$ cat src/rtl/spram_mask_ctrl_if.sv
// Request, response and macro-pin bundle for spram_mask_ctrl.
// master = requester/consumer plus macro side, slave = the controller.
interface spram_mask_ctrl_if #(
  parameter int WIDTH            = 16,
  parameter int ADDR_WIDTH       = 4,
  parameter int NUM_BYTE_ENABLES = 16
);
  logic                        wr_valid;
  logic                        wr_ready;
  logic [ADDR_WIDTH-1:0]       wr_addr;
  logic [WIDTH-1:0]            wr_data;
  logic [NUM_BYTE_ENABLES-1:0] wr_be;
  logic                        rd_valid;
  logic                        rd_ready;
  logic [ADDR_WIDTH-1:0]       rd_addr;
  logic                        rsp_valid;
  logic                        rsp_ready;
  logic [WIDTH-1:0]            rsp_data;
  logic                        CSN;
  logic                        WEN;
  logic [ADDR_WIDTH-1:0]       A;
  logic [WIDTH-1:0]            D;
  logic [NUM_BYTE_ENABLES-1:0] MASKN;
  logic [WIDTH-1:0]            Q;

  modport master (
    output wr_valid, wr_addr, wr_data, wr_be, rd_valid, rd_addr, rsp_ready, Q,
    input  wr_ready, rd_ready, rsp_valid, rsp_data, CSN, WEN, A, D, MASKN
  );

  modport slave (
    input  wr_valid, wr_addr, wr_data, wr_be, rd_valid, rd_addr, rsp_ready, Q,
    output wr_ready, rd_ready, rsp_valid, rsp_data, CSN, WEN, A, D, MASKN
  );
endinterface

$ cat src/rtl/spram_mask_ctrl.sv
// Front-end for a single-port masked SRAM macro: arbitrates write/read streams onto
// the one port, absorbs the 1-cycle read latency and returns data via a 2-entry FIFO.
module spram_mask_ctrl #(
  parameter int WORDS            = 16,
  parameter int WIDTH            = 16,
  parameter int ADDR_WIDTH       = 4,
  parameter int NUM_BYTE_ENABLES = 16
) (
  input logic              i_clk,
  input logic              i_rst,
  spram_mask_ctrl_if.slave bus
);
  typedef enum logic {GNT_RD = 1'b0, GNT_WR = 1'b1} grant_t;

  localparam logic [ADDR_WIDTH:0] WORDS_L = (ADDR_WIDTH + 1)'(WORDS);

  grant_t           r_last_grant;
  logic             r_inflight;
  logic             r_inflight_oor;
  logic [WIDTH-1:0] r_fifo [2];
  logic             r_wptr;
  logic             r_rptr;
  logic [1:0]       r_occ;

  logic       w_pop;
  logic [2:0] w_outstanding;
  logic       w_rd_credit;
  logic       w_gnt_wr;
  logic       w_gnt_rd;
  logic       w_wr_oor;
  logic       w_rd_oor;
  logic       w_wr_access;

  assign bus.rsp_valid = !i_rst && (r_occ != 2'd0);
  assign bus.rsp_data  = r_fifo[r_rptr];
  assign w_pop         = bus.rsp_valid && bus.rsp_ready;

  // Reads in flight or queued, less the one leaving now; keeps the FIFO from overflowing.
  assign w_outstanding = {1'b0, r_occ} + {2'b00, r_inflight} - {2'b00, w_pop};
  assign w_rd_credit   = w_outstanding < 3'd2;

  assign w_gnt_wr = !i_rst && bus.wr_valid &&
                    (!(bus.rd_valid && w_rd_credit) || (r_last_grant == GNT_RD));
  assign w_gnt_rd = !i_rst && bus.rd_valid && w_rd_credit &&
                    (!bus.wr_valid || (r_last_grant == GNT_WR));

  assign bus.wr_ready = w_gnt_wr;
  assign bus.rd_ready = w_gnt_rd;

  assign w_wr_oor    = !({1'b0, bus.wr_addr} < WORDS_L);
  assign w_rd_oor    = !({1'b0, bus.rd_addr} < WORDS_L);
  assign w_wr_access = (bus.wr_be != '0) && !w_wr_oor;

  always_comb begin
    bus.CSN   = 1'b1;
    bus.WEN   = 1'b1;
    bus.A     = '0;
    bus.D     = '0;
    bus.MASKN = '1;
    if (w_gnt_wr) begin
      bus.CSN   = !w_wr_access;
      bus.WEN   = 1'b0;
      bus.A     = bus.wr_addr;
      bus.D     = bus.wr_data;
      bus.MASKN = ~bus.wr_be;
    end else if (w_gnt_rd) begin
      bus.CSN = w_rd_oor;
      bus.A   = bus.rd_addr;
    end
  end

  always_ff @(posedge i_clk) begin
    if (i_rst) begin
      r_last_grant   <= GNT_RD;
      r_inflight     <= 1'b0;
      r_inflight_oor <= 1'b0;
      r_wptr         <= 1'b0;
      r_rptr         <= 1'b0;
      r_occ          <= 2'd0;
    end else begin
      if (w_gnt_wr) begin
        r_last_grant <= GNT_WR;
      end else if (w_gnt_rd) begin
        r_last_grant <= GNT_RD;
      end
      r_inflight     <= w_gnt_rd;
      r_inflight_oor <= w_gnt_rd && w_rd_oor;
      if (r_inflight) begin
        r_fifo[r_wptr] <= r_inflight_oor ? '0 : bus.Q;
        r_wptr         <= !r_wptr;
      end
      if (w_pop) begin
        r_rptr <= !r_rptr;
      end
      r_occ <= r_occ + {1'b0, r_inflight} - {1'b0, w_pop};
    end
  end

  a_no_overflow: assert property (@(posedge i_clk) disable iff (i_rst)
    !(r_inflight && (r_occ == 2'd2) && !w_pop));

endmodule
$ cat src/flat_wrapper.sv
// flat-port wrapper written by rule: the top's interface ports become plain ports
module spram_mask_ctrl_flat 
#(
  parameter int WORDS            = 16,
  parameter int WIDTH            = 16,
  parameter int ADDR_WIDTH       = 4,
  parameter int NUM_BYTE_ENABLES = 16
)
  (i_clk, i_rst, bus_wr_valid, bus_wr_addr, bus_wr_data, bus_wr_be, bus_rd_valid, bus_rd_addr, bus_rsp_ready, bus_Q, bus_wr_ready, bus_rd_ready, bus_rsp_valid, bus_rsp_data, bus_CSN, bus_WEN, bus_A, bus_D, bus_MASKN);
  spram_mask_ctrl_if #(.WIDTH(WIDTH), .ADDR_WIDTH(ADDR_WIDTH), .NUM_BYTE_ENABLES(NUM_BYTE_ENABLES)) bus_i ();
  input logic i_clk;
  input logic i_rst;
  input wire logic [$bits(bus_i.wr_valid)-1:0] bus_wr_valid;
  input wire logic [$bits(bus_i.wr_addr)-1:0] bus_wr_addr;
  input wire logic [$bits(bus_i.wr_data)-1:0] bus_wr_data;
  input wire logic [$bits(bus_i.wr_be)-1:0] bus_wr_be;
  input wire logic [$bits(bus_i.rd_valid)-1:0] bus_rd_valid;
  input wire logic [$bits(bus_i.rd_addr)-1:0] bus_rd_addr;
  input wire logic [$bits(bus_i.rsp_ready)-1:0] bus_rsp_ready;
  input wire logic [$bits(bus_i.Q)-1:0] bus_Q;
  output wire logic [$bits(bus_i.wr_ready)-1:0] bus_wr_ready;
  output wire logic [$bits(bus_i.rd_ready)-1:0] bus_rd_ready;
  output wire logic [$bits(bus_i.rsp_valid)-1:0] bus_rsp_valid;
  output wire logic [$bits(bus_i.rsp_data)-1:0] bus_rsp_data;
  output wire logic [$bits(bus_i.CSN)-1:0] bus_CSN;
  output wire logic [$bits(bus_i.WEN)-1:0] bus_WEN;
  output wire logic [$bits(bus_i.A)-1:0] bus_A;
  output wire logic [$bits(bus_i.D)-1:0] bus_D;
  output wire logic [$bits(bus_i.MASKN)-1:0] bus_MASKN;
  assign bus_i.wr_valid = bus_wr_valid;
  assign bus_i.wr_addr = bus_wr_addr;
  assign bus_i.wr_data = bus_wr_data;
  assign bus_i.wr_be = bus_wr_be;
  assign bus_i.rd_valid = bus_rd_valid;
  assign bus_i.rd_addr = bus_rd_addr;
  assign bus_i.rsp_ready = bus_rsp_ready;
  assign bus_i.Q = bus_Q;
  assign bus_wr_ready = bus_i.wr_ready;
  assign bus_rd_ready = bus_i.rd_ready;
  assign bus_rsp_valid = bus_i.rsp_valid;
  assign bus_rsp_data = bus_i.rsp_data;
  assign bus_CSN = bus_i.CSN;
  assign bus_WEN = bus_i.WEN;
  assign bus_A = bus_i.A;
  assign bus_D = bus_i.D;
  assign bus_MASKN = bus_i.MASKN;
  spram_mask_ctrl #(.WORDS(WORDS), .WIDTH(WIDTH), .ADDR_WIDTH(ADDR_WIDTH), .NUM_BYTE_ENABLES(NUM_BYTE_ENABLES)) u_core (.i_clk(i_clk), .i_rst(i_rst), .bus(bus_i));
endmodule
$ cat config.mk
export PLATFORM = asap7
export DESIGN_NAME = spram_mask_ctrl_flat
export DESIGN_NICKNAME = d
export VERILOG_FILES = /design/src/rtl/spram_mask_ctrl_if.sv /design/src/rtl/spram_mask_ctrl.sv /design/src/flat_wrapper.sv
export SDC_FILE = /design/constraint.sdc
export NUM_CORES = 1
export LEC_CHECK = 0
export BUFFER_PORTS_ARGS = -buffer_cell BUFx2_ASAP7_75t_R
export CORE_MARGIN = 2
export CORE_UTILIZATION = 44
export CORNER = TC
export DETAILED_ROUTE_END_ITERATION = 10
export GPL_ROUTABILITY_DRIVEN = 0
export PLACE_DENSITY = 0.77
export SYNTH_ARGS = -nofsm -noshare
export SYNTH_HDL_FRONTEND = slang
export SYNTH_SLANG_ARGS = --single-unit
$ cat constraint.sdc
# times in ps, capacitances in fF
create_clock -name i_clk -period 482 [get_ports i_clk]
set_input_delay 48.2 -clock i_clk [delete_from_list [all_inputs] [get_ports i_clk]]
set_output_delay 48.2 -clock i_clk [all_outputs]
set_load 3 [all_outputs]
==> impl_metrics.prom, run 1 <==
# TYPE chip_impl_metric gauge
chip_impl_metric{name="final_core_util",unit="%"} 59.0
chip_impl_metric{name="via_count_of_the_first_global_routing_pass",unit=""} 2346
chip_impl_metric{name="netlist-cell-type-count",unit=""} 30
chip_impl_metric{name="detail_route.wl_per_cell",unit="µm"} 1.86
chip_impl_metric{name="count_of_buffers_from_port_buffering",unit=""} 117
chip_impl_metric{name="pin_count",unit=""} 118
chip_impl_metric{name="synth_sequential_area_ratio",unit="%"} 35.0
chip_impl_metric{name="max_slew.worst_pin.slew",unit="ps"} 156
chip_impl_info{name="timing.critical_path.from_type",value="flip-flop"} 1
chip_impl_metric{name="coreArea",unit="µm²"} 71.4
chip_impl_metric{name="clk-insertion-delay-late",unit="ps"} 53
chip_impl_metric{name="postSynth.asyncResetShare",unit="%"} 0
chip_impl_metric{name="final_hold_slack",unit="ps"} 11.0
chip_impl_info{name="layout_common_cells",value="BUFx2_ASAP7_75t_R, DFFHQNx1_ASAP7_75t_R, NAND2x1_ASAP7_75t_R, OA21x2_ASAP7_75t_R, INVx1_ASAP7_75t_R"} 1
chip_impl_metric{name="final_hold_viol_count",unit=""} 0
chip_impl_info{name="synth_area_leader_cell",value="DFFHQNx1_ASAP7_75t_R"} 1
chip_impl_metric{name="largest_net_degree_at_the_start_of_global_routing",unit=""} 33
chip_impl_metric{name="fillerInstances",unit=""} 387
chip_impl_metric{name="overflow",unit=""} 0
chip_impl_metric{name="quantity_of_hold_fixing_buffers_added_after_cts",unit=""} 0
chip_impl_metric{name="crit_arrival",unit="ps"} 384
chip_impl_metric{name="syn-num-nets",unit=""} 313
chip_impl_metric{name="dpl.hpwl",unit="µm"} 675
chip_impl_metric{name="groute.usage.overall",unit="%"} 6.00
chip_impl_metric{name="worst_ep_required_time",unit="ps"} 434
chip_impl_metric{name="die_span_in_x",unit="µm"} 12.6
chip_impl_metric{name="grt_util_m3",unit="%"} 10.6
chip_impl_metric{name="layout_worst_path_cycle_share",unit="%"} 89.7
chip_impl_metric{name="max_slew_headroom",unit="%"} 51.2
chip_impl_metric{name="final_max_slew_viol_count",unit=""} 0
chip_impl_metric{name="placed_cells_incl_taps",unit=""} 419
chip_impl_metric{name="m4_usage",unit="%"} 4.07
chip_impl_metric{name="static-leakage-power",unit="nW"} 37.5
chip_impl_metric{name="cts_buffers",unit=""} 5
chip_impl_metric{name="synthCells",unit=""} 252
chip_impl_metric{name="timing.fmax",unit="MHz"} 2310
chip_impl_metric{name="totalWireLength",unit="µm"} 796
chip_impl_metric{name="routed_via_density",unit=""} 5.81
chip_impl_metric{name="initial_core_utilization",unit="%"} 45.5
chip_impl_metric{name="tns",unit="ps"} 0
chip_impl_metric{name="syn-mean-instance-area",unit="µm²"} 0.129
chip_impl_info{name="clock_tree.root_cell",value="BUFx2_ASAP7_75t_R"} 1
chip_impl_metric{name="worst_ir_drop_vdd",unit="mV"} 1.94
chip_impl_metric{name="drt_first_iter_violations",unit=""} 41
chip_impl_info{name="unrepaired_setup_endpoints_after_global_routing",value="false"} 1
chip_impl_metric{name="placement_rows",unit=""} 31
chip_impl_metric{name="finalSetupViolations",unit=""} 0
chip_impl_info{name="timing_worst_setup_path_type",value="reg2out"} 1
chip_impl_metric{name="synth_largest_type_area_fraction",unit="%"} 35.0
chip_impl_metric{name="power.density_cell_area",unit="nW/µm²"} 7800
chip_impl_info{name="grt_peak_use_layer",value="M2"} 1
chip_impl_metric{name="drive_gt1_share",unit="%"} 58.4
chip_impl_metric{name="syn_to_final_growth",unit="%"} 29.5
chip_impl_metric{name="dr_total_vias",unit=""} 2483
chip_impl_metric{name="finalInstanceArea",unit="µm²"} 42.1
chip_impl_metric{name="drt_first_pass_iters",unit=""} 2
chip_impl_metric{name="yosys_register_bits",unit=""} 39
chip_impl_info{name="dominantRegCellSynth",value="DFFHQNx1_ASAP7_75t_R"} 1
chip_impl_metric{name="clk_pin_slew_worst_paths",unit="ps"} 37
chip_impl_metric{name="cts_max_level",unit=""} 2
chip_impl_metric{name="ys.warnings.count",unit=""} 1
chip_impl_metric{name="cts_resized",unit=""} 0
chip_impl_info{name="post_synth_main_area_contributors",value="DFFHQNx1_ASAP7_75t_R, OA21x2_ASAP7_75t_R, NAND2x1_ASAP7_75t_R, NAND2x2_ASAP7_75t_R, AO21x1_ASAP7_75t_R"} 1
chip_impl_metric{name="die_h",unit="µm"} 12.6
chip_impl_metric{name="whs_path_depth",unit=""} 2
chip_impl_metric{name="insertedDiodeCount",unit=""} 0
chip_impl_metric{name="clock_path_buffers",unit=""} 2
chip_impl_metric{name="cap_violations",unit=""} 0
chip_impl_metric{name="crit_path_max_fanout",unit=""} 20
chip_impl_metric{name="number_of_clock_sinks",unit=""} 39
chip_impl_metric{name="period_minus_slack",unit="ps"} 432
chip_impl_metric{name="finalClockSkew",unit="ps"} 4.58
chip_impl_metric{name="floorplan.die_area",unit="µm²"} 159
chip_impl_metric{name="final_cells",unit=""} 427
chip_impl_info{name="critPathCaptureType",value="output port"} 1
chip_impl_metric{name="drc_errors",unit=""} 0
chip_impl_metric{name="antenna_violating_nets_post_route",unit=""} 0
chip_impl_metric{name="layout.nets",unit=""} 425
chip_impl_info{name="layout_commonest_cell",value="BUFx2_ASAP7_75t_R"} 1
chip_impl_metric{name="postPlaceCellArea",unit="µm²"} 41.3
chip_impl_info{name="tritoncts",value="built"} 1
chip_impl_metric{name="number_of_cells_traversed_by_the_worst_register_to_register_path",unit=""} 4
chip_impl_info{name="hp-class",value="in2reg"} 1
chip_impl_info{name="run_status",value="finished, final reports clean"} 1
chip_impl_metric{name="syn-cell-area",unit="µm²"} 32.5
chip_impl_metric{name="m2_usage",unit="%"} 12.0
chip_impl_metric{name="wire_length_of_the_first_global_routing_pass",unit="mm"} 1.25
chip_impl_metric{name="cts.repair_timing.setup_buffer_count",unit=""} 0
cell usage after synthesis (all sizes together) (2+ instances only):
master,n
NAND2,52
DFFHQN,39
OA211,2
AO32,4
AOI21,2
AND3,2
OR4,5
OR2,2
NOR2,18
OA21,36
INV,23
AND2,21
AO21,19
OR3,2
AND5,2
BUF,17
layout make-up:
cell class,count,area (µm²),area share [%]
sequential,39,11.4,27.0
inverter,23,1.02,2.42
clock buffer,7,0.685,1.63
timing repair buffer,122,8.97,21.3
clock inverter,1,0.0729,0.173
multi-input combinational,173,18.2,43.2
tap,62,1.81,4.29
cells by family after synthesis:
group	after synthesis	share of synthesized area, %
xor+xnor	2	0.987
compound gates	65	20.3
flops	39	35.0
buf+inv	40	9.10
simple gates	106	34.6
state kept, by name (all words and copies together), names as in the netlist, named ones only:
| signal | flops |
|---|---|
| u_core.r_fifo | 32 |
| u_core.r_inflight | 1 |
| u_core.r_last_grant | 1 |
| u_core.r_occ | 2 |
| u_core.r_rptr | 1 |
| u_core.r_wptr | 1 |
critical path, cell delays in order, from the launching register on:
cell and delay [ps]:
DFFHQNx1_ASAP7_75t_R 87, NAND2x1_ASAP7_75t_R 40, OA31x2_ASAP7_75t_R 35, OA211x2_ASAP7_75t_R 65, BUFx3_ASAP7_75t_R 55, AOI21x1_ASAP7_75t_R 17
BUFx2_ASAP7_75t_R 27
metrics by stage:
stage	power, mW	setup slack (ps)
2_1_floorplan	0.247	204
3_3_place_gp	0.278	118
3_5_place_dp	0.279	114
4_1_cts	0.331	48.5
5_1_grt	0.340	33.5
6_report	0.328	49.8
per-layer routing:
layer | wire length, µm | share of wire [%] | vias up
M1 | - | - | 1040
M7 | 0 | 0 | -
M6 | 0 | 0 | 0
M3 | 329 | 41 | 149
M2 | 298 | 37 | 1232
M4 | 102 | 13 | 62
M5 | 66 | 8.3 | 0
path summary, 6_finish.rpt:
kind / startpoint / to / slack (ps)
worst max-delay path: u_core.r_inflight / bus_CSN / 50
worst min-delay path: bus_Q[15] / u_core.r_fifo[0][15] / 11
worst max register to register: u_core.r_inflight / u_core.r_fifo[1][9] / 184
worst min register to register: u_core.r_fifo[1][14] / u_core.r_fifo[1][14] / 64
where the power goes:
part,leakage (nW),total [mW],internal [mW],switching (mW)
sequential,8.84,0.149,0.132,0.0172
clock,0.861,0.0552,0.0239,0.0313
combinational,27.8,0.124,0.0689,0.0548
total,37.5,0.328,0.225,0.103
Note: power is estimated with default switching activity, not from simulation.
==> inputs of run 2 (changes only) <==
--- a/config.mk
+++ b/config.mk
@@ -6,12 +6,15 @@
 export NUM_CORES = 1
 export LEC_CHECK = 0
 export BUFFER_PORTS_ARGS = -buffer_cell BUFx2_ASAP7_75t_R
+export CELL_PAD_IN_SITES_DETAIL_PLACEMENT = 1
+export CELL_PAD_IN_SITES_GLOBAL_PLACEMENT = 2
 export CORE_MARGIN = 2
-export CORE_UTILIZATION = 44
+export CORE_UTILIZATION = 31
 export CORNER = TC
 export DETAILED_ROUTE_END_ITERATION = 10
 export GPL_ROUTABILITY_DRIVEN = 0
-export PLACE_DENSITY = 0.77
+export PLACE_DENSITY = 0.88
+export REMOVE_ABC_BUFFERS = 1
 export SYNTH_ARGS = -nofsm -noshare
 export SYNTH_HDL_FRONTEND = slang
 export SYNTH_SLANG_ARGS = --single-unit
==> impl_metrics.prom, run 2 (synthesis gave the netlist of run 1 again) <==
# TYPE chip_impl_metric gauge
chip_impl_info{name="run_status",value="finished, final reports clean"} 1
chip_impl_metric{name="power.density_cell_area",unit="nW/µm²"} 7740
chip_impl_info{name="layout_common_cells",value="BUFx2_ASAP7_75t_R, DFFHQNx1_ASAP7_75t_R, NAND2x1_ASAP7_75t_R, OA21x2_ASAP7_75t_R, INVx1_ASAP7_75t_R"} 1
chip_impl_info{name="layout_commonest_cell",value="BUFx2_ASAP7_75t_R"} 1
chip_impl_info{name="critPathCaptureType",value="output port"} 1
chip_impl_info{name="tritoncts",value="built"} 1
chip_impl_metric{name="worst_slack_at_placement",unit="ps"} 109
chip_impl_metric{name="crit_path_max_fanout",unit=""} 18
chip_impl_info{name="top_reg_by_flops",value="u_core.r_fifo"} 1
chip_impl_info{name="unrepaired_setup_endpoints_after_global_routing",value="false"} 1
chip_impl_metric{name="quantity_of_hold_fixing_buffers_added_after_cts",unit=""} 0
chip_impl_metric{name="worst_ep_required_time",unit="ps"} 434
chip_impl_info{name="grt_peak_use_layer",value="M3"} 1
chip_impl_metric{name="cts_resized",unit=""} 0
chip_impl_metric{name="cap_violations",unit=""} 0
chip_impl_metric{name="finalClockSkew",unit="ps"} 6.14
chip_impl_metric{name="count_of_buffers_from_port_buffering",unit=""} 117
chip_impl_metric{name="pin_count",unit=""} 118
chip_impl_metric{name="final_max_slew_viol_count",unit=""} 0
chip_impl_info{name="hp-class",value="in2reg"} 1
chip_impl_metric{name="drt_first_pass_iters",unit=""} 2
chip_impl_metric{name="finalSetupViolations",unit=""} 0
chip_impl_metric{name="dr_total_vias",unit=""} 2560
chip_impl_metric{name="drc_errors",unit=""} 0
chip_impl_metric{name="grt_util_m3",unit="%"} 11.4
chip_impl_metric{name="postPlaceCellArea",unit="µm²"} 41.7
chip_impl_metric{name="routed_via_density",unit=""} 5.83
chip_impl_metric{name="coreArea",unit="µm²"} 101
chip_impl_metric{name="period_minus_slack",unit="ps"} 439
chip_impl_metric{name="drive_gt1_share",unit="%"} 58.4
chip_impl_metric{name="max_slew_headroom",unit="%"} 52.6
chip_impl_metric{name="antenna_violating_nets_post_route",unit=""} 0
chip_impl_metric{name="initial_core_utilization",unit="%"} 32.1
chip_impl_metric{name="detail_route.wl_per_cell",unit="µm"} 2.04
chip_impl_metric{name="largest_net_degree_at_the_start_of_global_routing",unit=""} 33
chip_impl_metric{name="insertedDiodeCount",unit=""} 0
chip_impl_info{name="top_regs",value="u_core.r_fifo (32), u_core.r_occ (2)"} 1
chip_impl_metric{name="tns",unit="ps"} 0
chip_impl_metric{name="number_of_clock_sinks",unit=""} 39
chip_impl_metric{name="final_core_util",unit="%"} 41.8
chip_impl_metric{name="placement_rows",unit=""} 37
chip_impl_metric{name="placed_cells_incl_taps",unit=""} 431
chip_impl_metric{name="fillerInstances",unit=""} 730
chip_impl_metric{name="m4_usage",unit="%"} 1.60
chip_impl_metric{name="worst_ir_drop_vdd",unit="mV"} 2.57
chip_impl_metric{name="timing.fmax",unit="MHz"} 2280
chip_impl_metric{name="crit_arrival",unit="ps"} 390
chip_impl_metric{name="die_h",unit="µm"} 14.2
chip_impl_metric{name="clk_pin_slew_worst_paths",unit="ps"} 41
chip_impl_metric{name="max_slew.worst_pin.slew",unit="ps"} 152
chip_impl_info{name="timing.critical_path.from_type",value="flip-flop"} 1
chip_impl_metric{name="totalWireLength",unit="µm"} 894
chip_impl_info{name="timing_worst_setup_path_type",value="reg2out"} 1
chip_impl_metric{name="fin_ws",unit="ps"} 43.4
chip_impl_metric{name="number_of_flip_flops_in_the_largest_register",unit=""} 32
chip_impl_metric{name="syn_to_final_growth",unit="%"} 30.5
chip_impl_metric{name="cts.repair_timing.setup_buffer_count",unit=""} 0
chip_impl_metric{name="die_span_in_x",unit="µm"} 14.2
chip_impl_metric{name="overflow",unit=""} 0
chip_impl_metric{name="final_hold_viol_count",unit=""} 0
chip_impl_metric{name="m2_usage",unit="%"} 9.07
chip_impl_metric{name="drt_first_iter_violations",unit=""} 75
chip_impl_metric{name="layout_worst_path_cycle_share",unit="%"} 91.0
chip_impl_metric{name="p_total",unit="µW"} 329
chip_impl_metric{name="floorplan.die_area",unit="µm²"} 203
chip_impl_metric{name="groute.usage.overall",unit="%"} 5.36
chip_impl_metric{name="whs_path_depth",unit=""} 2
chip_impl_metric{name="clk-insertion-delay-late",unit="ps"} 55
chip_impl_metric{name="cts_buffers",unit=""} 5
chip_impl_metric{name="number_of_cells_traversed_by_the_worst_register_to_register_path",unit=""} 4
chip_impl_metric{name="wire_length_of_the_first_global_routing_pass",unit="mm"} 1.36
chip_impl_metric{name="clock_path_buffers",unit=""} 2
chip_impl_metric{name="final_cells",unit=""} 439
chip_impl_metric{name="finalInstanceArea",unit="µm²"} 42.4
chip_impl_metric{name="layout.nets",unit=""} 425
chip_impl_metric{name="dpl.hpwl",unit="µm"} 759
chip_impl_metric{name="cts_max_level",unit=""} 2
chip_impl_metric{name="final_hold_slack",unit="ps"} 7.62
chip_impl_metric{name="static-leakage-power",unit="nW"} 37.5
chip_impl_metric{name="via_count_of_the_first_global_routing_pass",unit=""} 2661
chip_impl_info{name="clock_tree.root_cell",value="BUFx2_ASAP7_75t_R"} 1
run 2: cell count changes in the layout (fill, tap and decap cells not counted):
cell / previous run / this run
INVx5_ASAP7_75t_R: 0 / 1
BUFx4f_ASAP7_75t_R: 1 / 0
run 2: worst paths after layout:
kind                                           start                    to  slack, ps
worst max-delay path               u_core.r_inflight               bus_CSN         43
worst min-delay path                        bus_Q[1]   u_core.r_fifo[0][1]          8
worst max register to register     u_core.r_inflight  u_core.r_fifo[1][11]        183
worst min register to register  u_core.r_fifo[1][11]  u_core.r_fifo[1][11]         63
run 2: worst max-delay path, stage by stage, from the launching register on:
cell	delay, ps
DFFHQNx1_ASAP7_75t_R	88
NAND2x1_ASAP7_75t_R	40
OA31x2_ASAP7_75t_R	35
OA211x2_ASAP7_75t_R	59
BUFx3_ASAP7_75t_R	61
AOI21x1_ASAP7_75t_R	20
BUFx2_ASAP7_75t_R	28
run 2: where the power goes:
| group | internal (mW) | leakage (nW) | switching, mW |
|---|---|---|---|
| registers | 0.132 | 8.84 | 0.0175 |
| logic | 0.0689 | 27.8 | 0.0548 |
| clock network | 0.0215 | 0.853 | 0.0338 |
| total | 0.223 | 37.5 | 0.106 |
run 2: area by class of cell:
class / instances / area, µm² / share of cell area [%]
Multi-Input combinational cell: 173 / 18.2 / 42.8
Tap cell: 74 / 2.16 / 5.08
Clock inverter: 2 / 0.175 / 0.412
Sequential cell: 39 / 11.4 / 26.8
Clock buffer: 6 / 0.569 / 1.34
Inverter: 23 / 1.02 / 2.40
Timing Repair Buffer: 122 / 8.97 / 21.1
run 2: routing by layer:
| layer | wire, µm | share of wire (%) |
|---|---|---|
| M3 | 437 | 49 |
| M7 | 0 | 0 |
| M4 | 45 | 5.0 |
| M5 | 127 | 14 |
| M2 | 283 | 32 |
| M6 | 0 | 0 |
==> inputs of run 3 (changes only) <==
--- a/config.mk
+++ b/config.mk
@@ -9,11 +9,11 @@
 export CELL_PAD_IN_SITES_DETAIL_PLACEMENT = 1
 export CELL_PAD_IN_SITES_GLOBAL_PLACEMENT = 2
 export CORE_MARGIN = 2
-export CORE_UTILIZATION = 31
+export CORE_UTILIZATION = 29
 export CORNER = TC
 export DETAILED_ROUTE_END_ITERATION = 10
 export GPL_ROUTABILITY_DRIVEN = 0
-export PLACE_DENSITY = 0.88
+export PLACE_DENSITY = 0.83
 export REMOVE_ABC_BUFFERS = 1
 export SYNTH_ARGS = -nofsm -noshare
 export SYNTH_HDL_FRONTEND = slang
==> constraint.sdc (replaced) <==
# times in ps, capacitances in fF
create_clock -name i_clk -period 484 [get_ports i_clk]
set_input_delay 48.4 -clock i_clk [delete_from_list [all_inputs] [get_ports i_clk]]
set_output_delay 48.4 -clock i_clk [all_outputs]
set_load 3 [all_outputs]
==> impl_metrics.prom, run 3 (synthesis gave the netlist of run 1 again) <==
# TYPE chip_impl_metric gauge
chip_impl_metric{name="number_of_clock_sinks",unit=""} 39
chip_impl_info{name="timing_worst_setup_path_type",value="reg2out"} 1
chip_impl_metric{name="postPlaceCellArea",unit="µm²"} 41.9
chip_impl_metric{name="antenna_violating_nets_post_route",unit=""} 0
chip_impl_info{name="top_reg_by_flops",value="u_core.r_fifo"} 1
chip_impl_metric{name="drt_first_pass_iters",unit=""} 3
chip_impl_metric{name="total_switching_power",unit="µW"} 105
chip_impl_metric{name="final_max_slew_viol_count",unit=""} 0
chip_impl_metric{name="dpl.hpwl",unit="µm"} 742
chip_impl_metric{name="power.density_cell_area",unit="nW/µm²"} 7680
chip_impl_metric{name="power.share.sequential",unit="%"} 45.5
chip_impl_metric{name="drt_first_iter_violations",unit=""} 56
chip_impl_metric{name="dr_total_vias",unit=""} 2517
chip_impl_metric{name="cts_resized",unit=""} 0
chip_impl_info{name="run_status",value="finished, final reports clean"} 1
chip_impl_metric{name="combinationalPowerShare",unit="%"} 37.7
chip_impl_metric{name="sequential_cell_area",unit="µm²"} 11.4
chip_impl_metric{name="p_int",unit="µW"} 222
chip_impl_info{name="critPathCaptureType",value="output port"} 1
chip_impl_metric{name="layout.nets",unit=""} 426
chip_impl_metric{name="cts_max_level",unit=""} 2
chip_impl_metric{name="quantity_of_hold_fixing_buffers_added_after_cts",unit=""} 0
chip_impl_metric{name="max_slew.worst_pin.slew",unit="ps"} 153
chip_impl_info{name="hp-class",value="in2reg"} 1
chip_impl_info{name="critical_r2r_launch",value="u_core.r_inflight"} 1
chip_impl_metric{name="fin_ws",unit="ps"} 43.0
chip_impl_metric{name="coreArea",unit="µm²"} 108
chip_impl_metric{name="cap_violations",unit=""} 0
chip_impl_metric{name="initial_core_utilization",unit="%"} 30.1
chip_impl_metric{name="finalInstanceArea",unit="µm²"} 42.6
chip_impl_metric{name="largest_net_degree_at_the_start_of_global_routing",unit=""} 33
chip_impl_info{name="reg2reg_to",value="u_core.r_fifo[1][6]"} 1
chip_impl_metric{name="swShare",unit="%"} 32.2
chip_impl_metric{name="tns",unit="ps"} 0
chip_impl_metric{name="syn_to_final_growth",unit="%"} 31.2
chip_impl_metric{name="totalWireLength",unit="µm"} 880
chip_impl_metric{name="period_minus_slack",unit="ps"} 441
chip_impl_metric{name="pin_count",unit=""} 118
chip_impl_metric{name="clk_pin_slew_worst_paths",unit="ps"} 40
chip_impl_metric{name="count_of_buffers_from_port_buffering",unit=""} 117
chip_impl_metric{name="layout_worst_path_cycle_share",unit="%"} 91.1
chip_impl_info{name="tritoncts",value="built"} 1
chip_impl_metric{name="static-leakage-power",unit="nW"} 37.7
chip_impl_metric{name="worst_slack_at_placement",unit="ps"} 114
chip_impl_info{name="layout_commonest_cell",value="BUFx2_ASAP7_75t_R"} 1
chip_impl_metric{name="timing.fmax",unit="MHz"} 2270
chip_impl_metric{name="placement_rows",unit=""} 38
chip_impl_info{name="setup.worst_path.end",value="bus_D[0]"} 1
chip_impl_metric{name="die_h",unit="µm"} 14.6
chip_impl_metric{name="max_slew_headroom",unit="%"} 52.3
chip_impl_metric{name="finalSetupViolations",unit=""} 0
chip_impl_metric{name="detail_route.wl_per_cell",unit="µm"} 1.99
chip_impl_metric{name="drc_errors",unit=""} 0
chip_impl_metric{name="rrSetupSlack",unit="ps"} 187
chip_impl_metric{name="clock_path_buffers",unit=""} 2
chip_impl_metric{name="overflow",unit=""} 0
chip_impl_metric{name="cts_buffers",unit=""} 5
chip_impl_metric{name="crit_path_max_fanout",unit=""} 17
chip_impl_info{name="top_regs",value="u_core.r_fifo (32), u_core.r_occ (2)"} 1
chip_impl_metric{name="worst_ep_required_time",unit="ps"} 436
chip_impl_metric{name="finalClockSkew",unit="ps"} 5.94
chip_impl_metric{name="cts.repair_timing.setup_buffer_count",unit=""} 0
chip_impl_info{name="unrepaired_setup_endpoints_after_global_routing",value="false"} 1
chip_impl_metric{name="number_of_flip_flops_in_the_largest_register",unit=""} 32
chip_impl_metric{name="clk-insertion-delay-late",unit="ps"} 55
chip_impl_metric{name="clock_power_share",unit="%"} 16.9
chip_impl_metric{name="worst_ir_drop_vdd",unit="mV"} 2.69
chip_impl_metric{name="groute.usage.overall",unit="%"} 4.90
chip_impl_metric{name="multi_input_comb_area",unit="µm²"} 18.2
chip_impl_metric{name="floorplan.die_area",unit="µm²"} 213
chip_impl_metric{name="drive_gt1_share",unit="%"} 58.5
chip_impl_metric{name="placed_cells_incl_taps",unit=""} 434
chip_impl_metric{name="insertedDiodeCount",unit=""} 0
chip_impl_info{name="timing.critical_path.from_type",value="flip-flop"} 1
chip_impl_info{name="layout_common_cells",value="BUFx2_ASAP7_75t_R, DFFHQNx1_ASAP7_75t_R, NAND2x1_ASAP7_75t_R, OA21x2_ASAP7_75t_R, INVx1_ASAP7_75t_R"} 1
chip_impl_metric{name="fillerInstances",unit=""} 707
chip_impl_metric{name="routed_via_density",unit=""} 5.69
chip_impl_metric{name="final_hold_slack",unit="ps"} 8.65
chip_impl_metric{name="die_span_in_x",unit="µm"} 14.6
chip_impl_info{name="clock_tree.root_cell",value="BUFx2_ASAP7_75t_R"} 1
chip_impl_info{name="critPathLaunch",value="u_core.r_inflight"} 1
chip_impl_metric{name="crit_arrival",unit="ps"} 393
chip_impl_metric{name="via_count_of_the_first_global_routing_pass",unit=""} 2550
chip_impl_metric{name="final_cells",unit=""} 442
chip_impl_metric{name="final_hold_viol_count",unit=""} 0
chip_impl_metric{name="wire_length_of_the_first_global_routing_pass",unit="mm"} 1.32
chip_impl_metric{name="number_of_cells_traversed_by_the_worst_register_to_register_path",unit=""} 4
==> run 3: worst min-delay path by stage <==
stage	to	depth (start not counted)	start	slack, ps
2_1_floorplan	u_core.r_fifo[0][0]	1	bus_Q[0]	57
3_3_place_gp	u_core.r_fifo[1][13]	2	u_core.r_fifo[1][13]	65
3_5_place_dp	u_core.r_fifo[1][14]	2	u_core.r_fifo[1][14]	65
4_1_cts	u_core.r_fifo[0][3]	2	bus_Q[3]	6
5_1_grt	u_core.r_fifo[0][4]	2	bus_Q[4]	2
6_report	u_core.r_fifo[0][4]	2	bus_Q[4]	9
==> run 3: worst max-delay path, cell delays in order (launching register included) <==
cell and delay, ps:
DFFHQNx1_ASAP7_75t_R 88, NAND2x1_ASAP7_75t_R 40, OA31x2_ASAP7_75t_R 36, OA211x2_ASAP7_75t_R 71, BUFx6f_ASAP7_75t_R 45, AND2x2_ASAP7_75t_R 27, BUFx2_ASAP7_75t_R 23
==> run 3: layout make-up <==
class,count,share of cell area [%]
multi-input combinational,173,42.6
clock buffer,6,1.33
clock inverter,2,0.410
inverter,23,2.39
sequential,39,26.7
tap,76,5.20
timing repair buffer,123,21.4
==> run 3: per-stage QoR <==
stage,power [mW],utilization [%]
floorplan,0.241,-
global placement,0.278,38.8
detailed placement,0.279,38.8
CTS,0.332,39.5
global route,0.341,39.5
finish,0.327,39.5
==> run 3: per-layer routing <==
metal / wire [µm] / up-vias / GRT usage [%] / part of all wire (%)
M3: 431 / 140 / 10.3 / 49
M5: 118 / 0 / 4.07 / 13
M1: - / 1042 / - / -
M4: 51 / 110 / 1.68 / 5.8
M2: 278 / 1225 / 8.03 / 32
M7: 0 / - / 0 / 0
M6: 0 / 0 / 0 / 0
==> run 3: power by group through the flow <==
stage                     Combinational [mW]  Clock, mW  Sequential (mW)
after floorplan                       0.0891          0            0.152
after global placement                 0.124          0            0.153
after detailed placement               0.125          0            0.154
after CTS                              0.125     0.0571            0.149
after global routing                   0.130     0.0602            0.151
final                                  0.123     0.0552            0.149
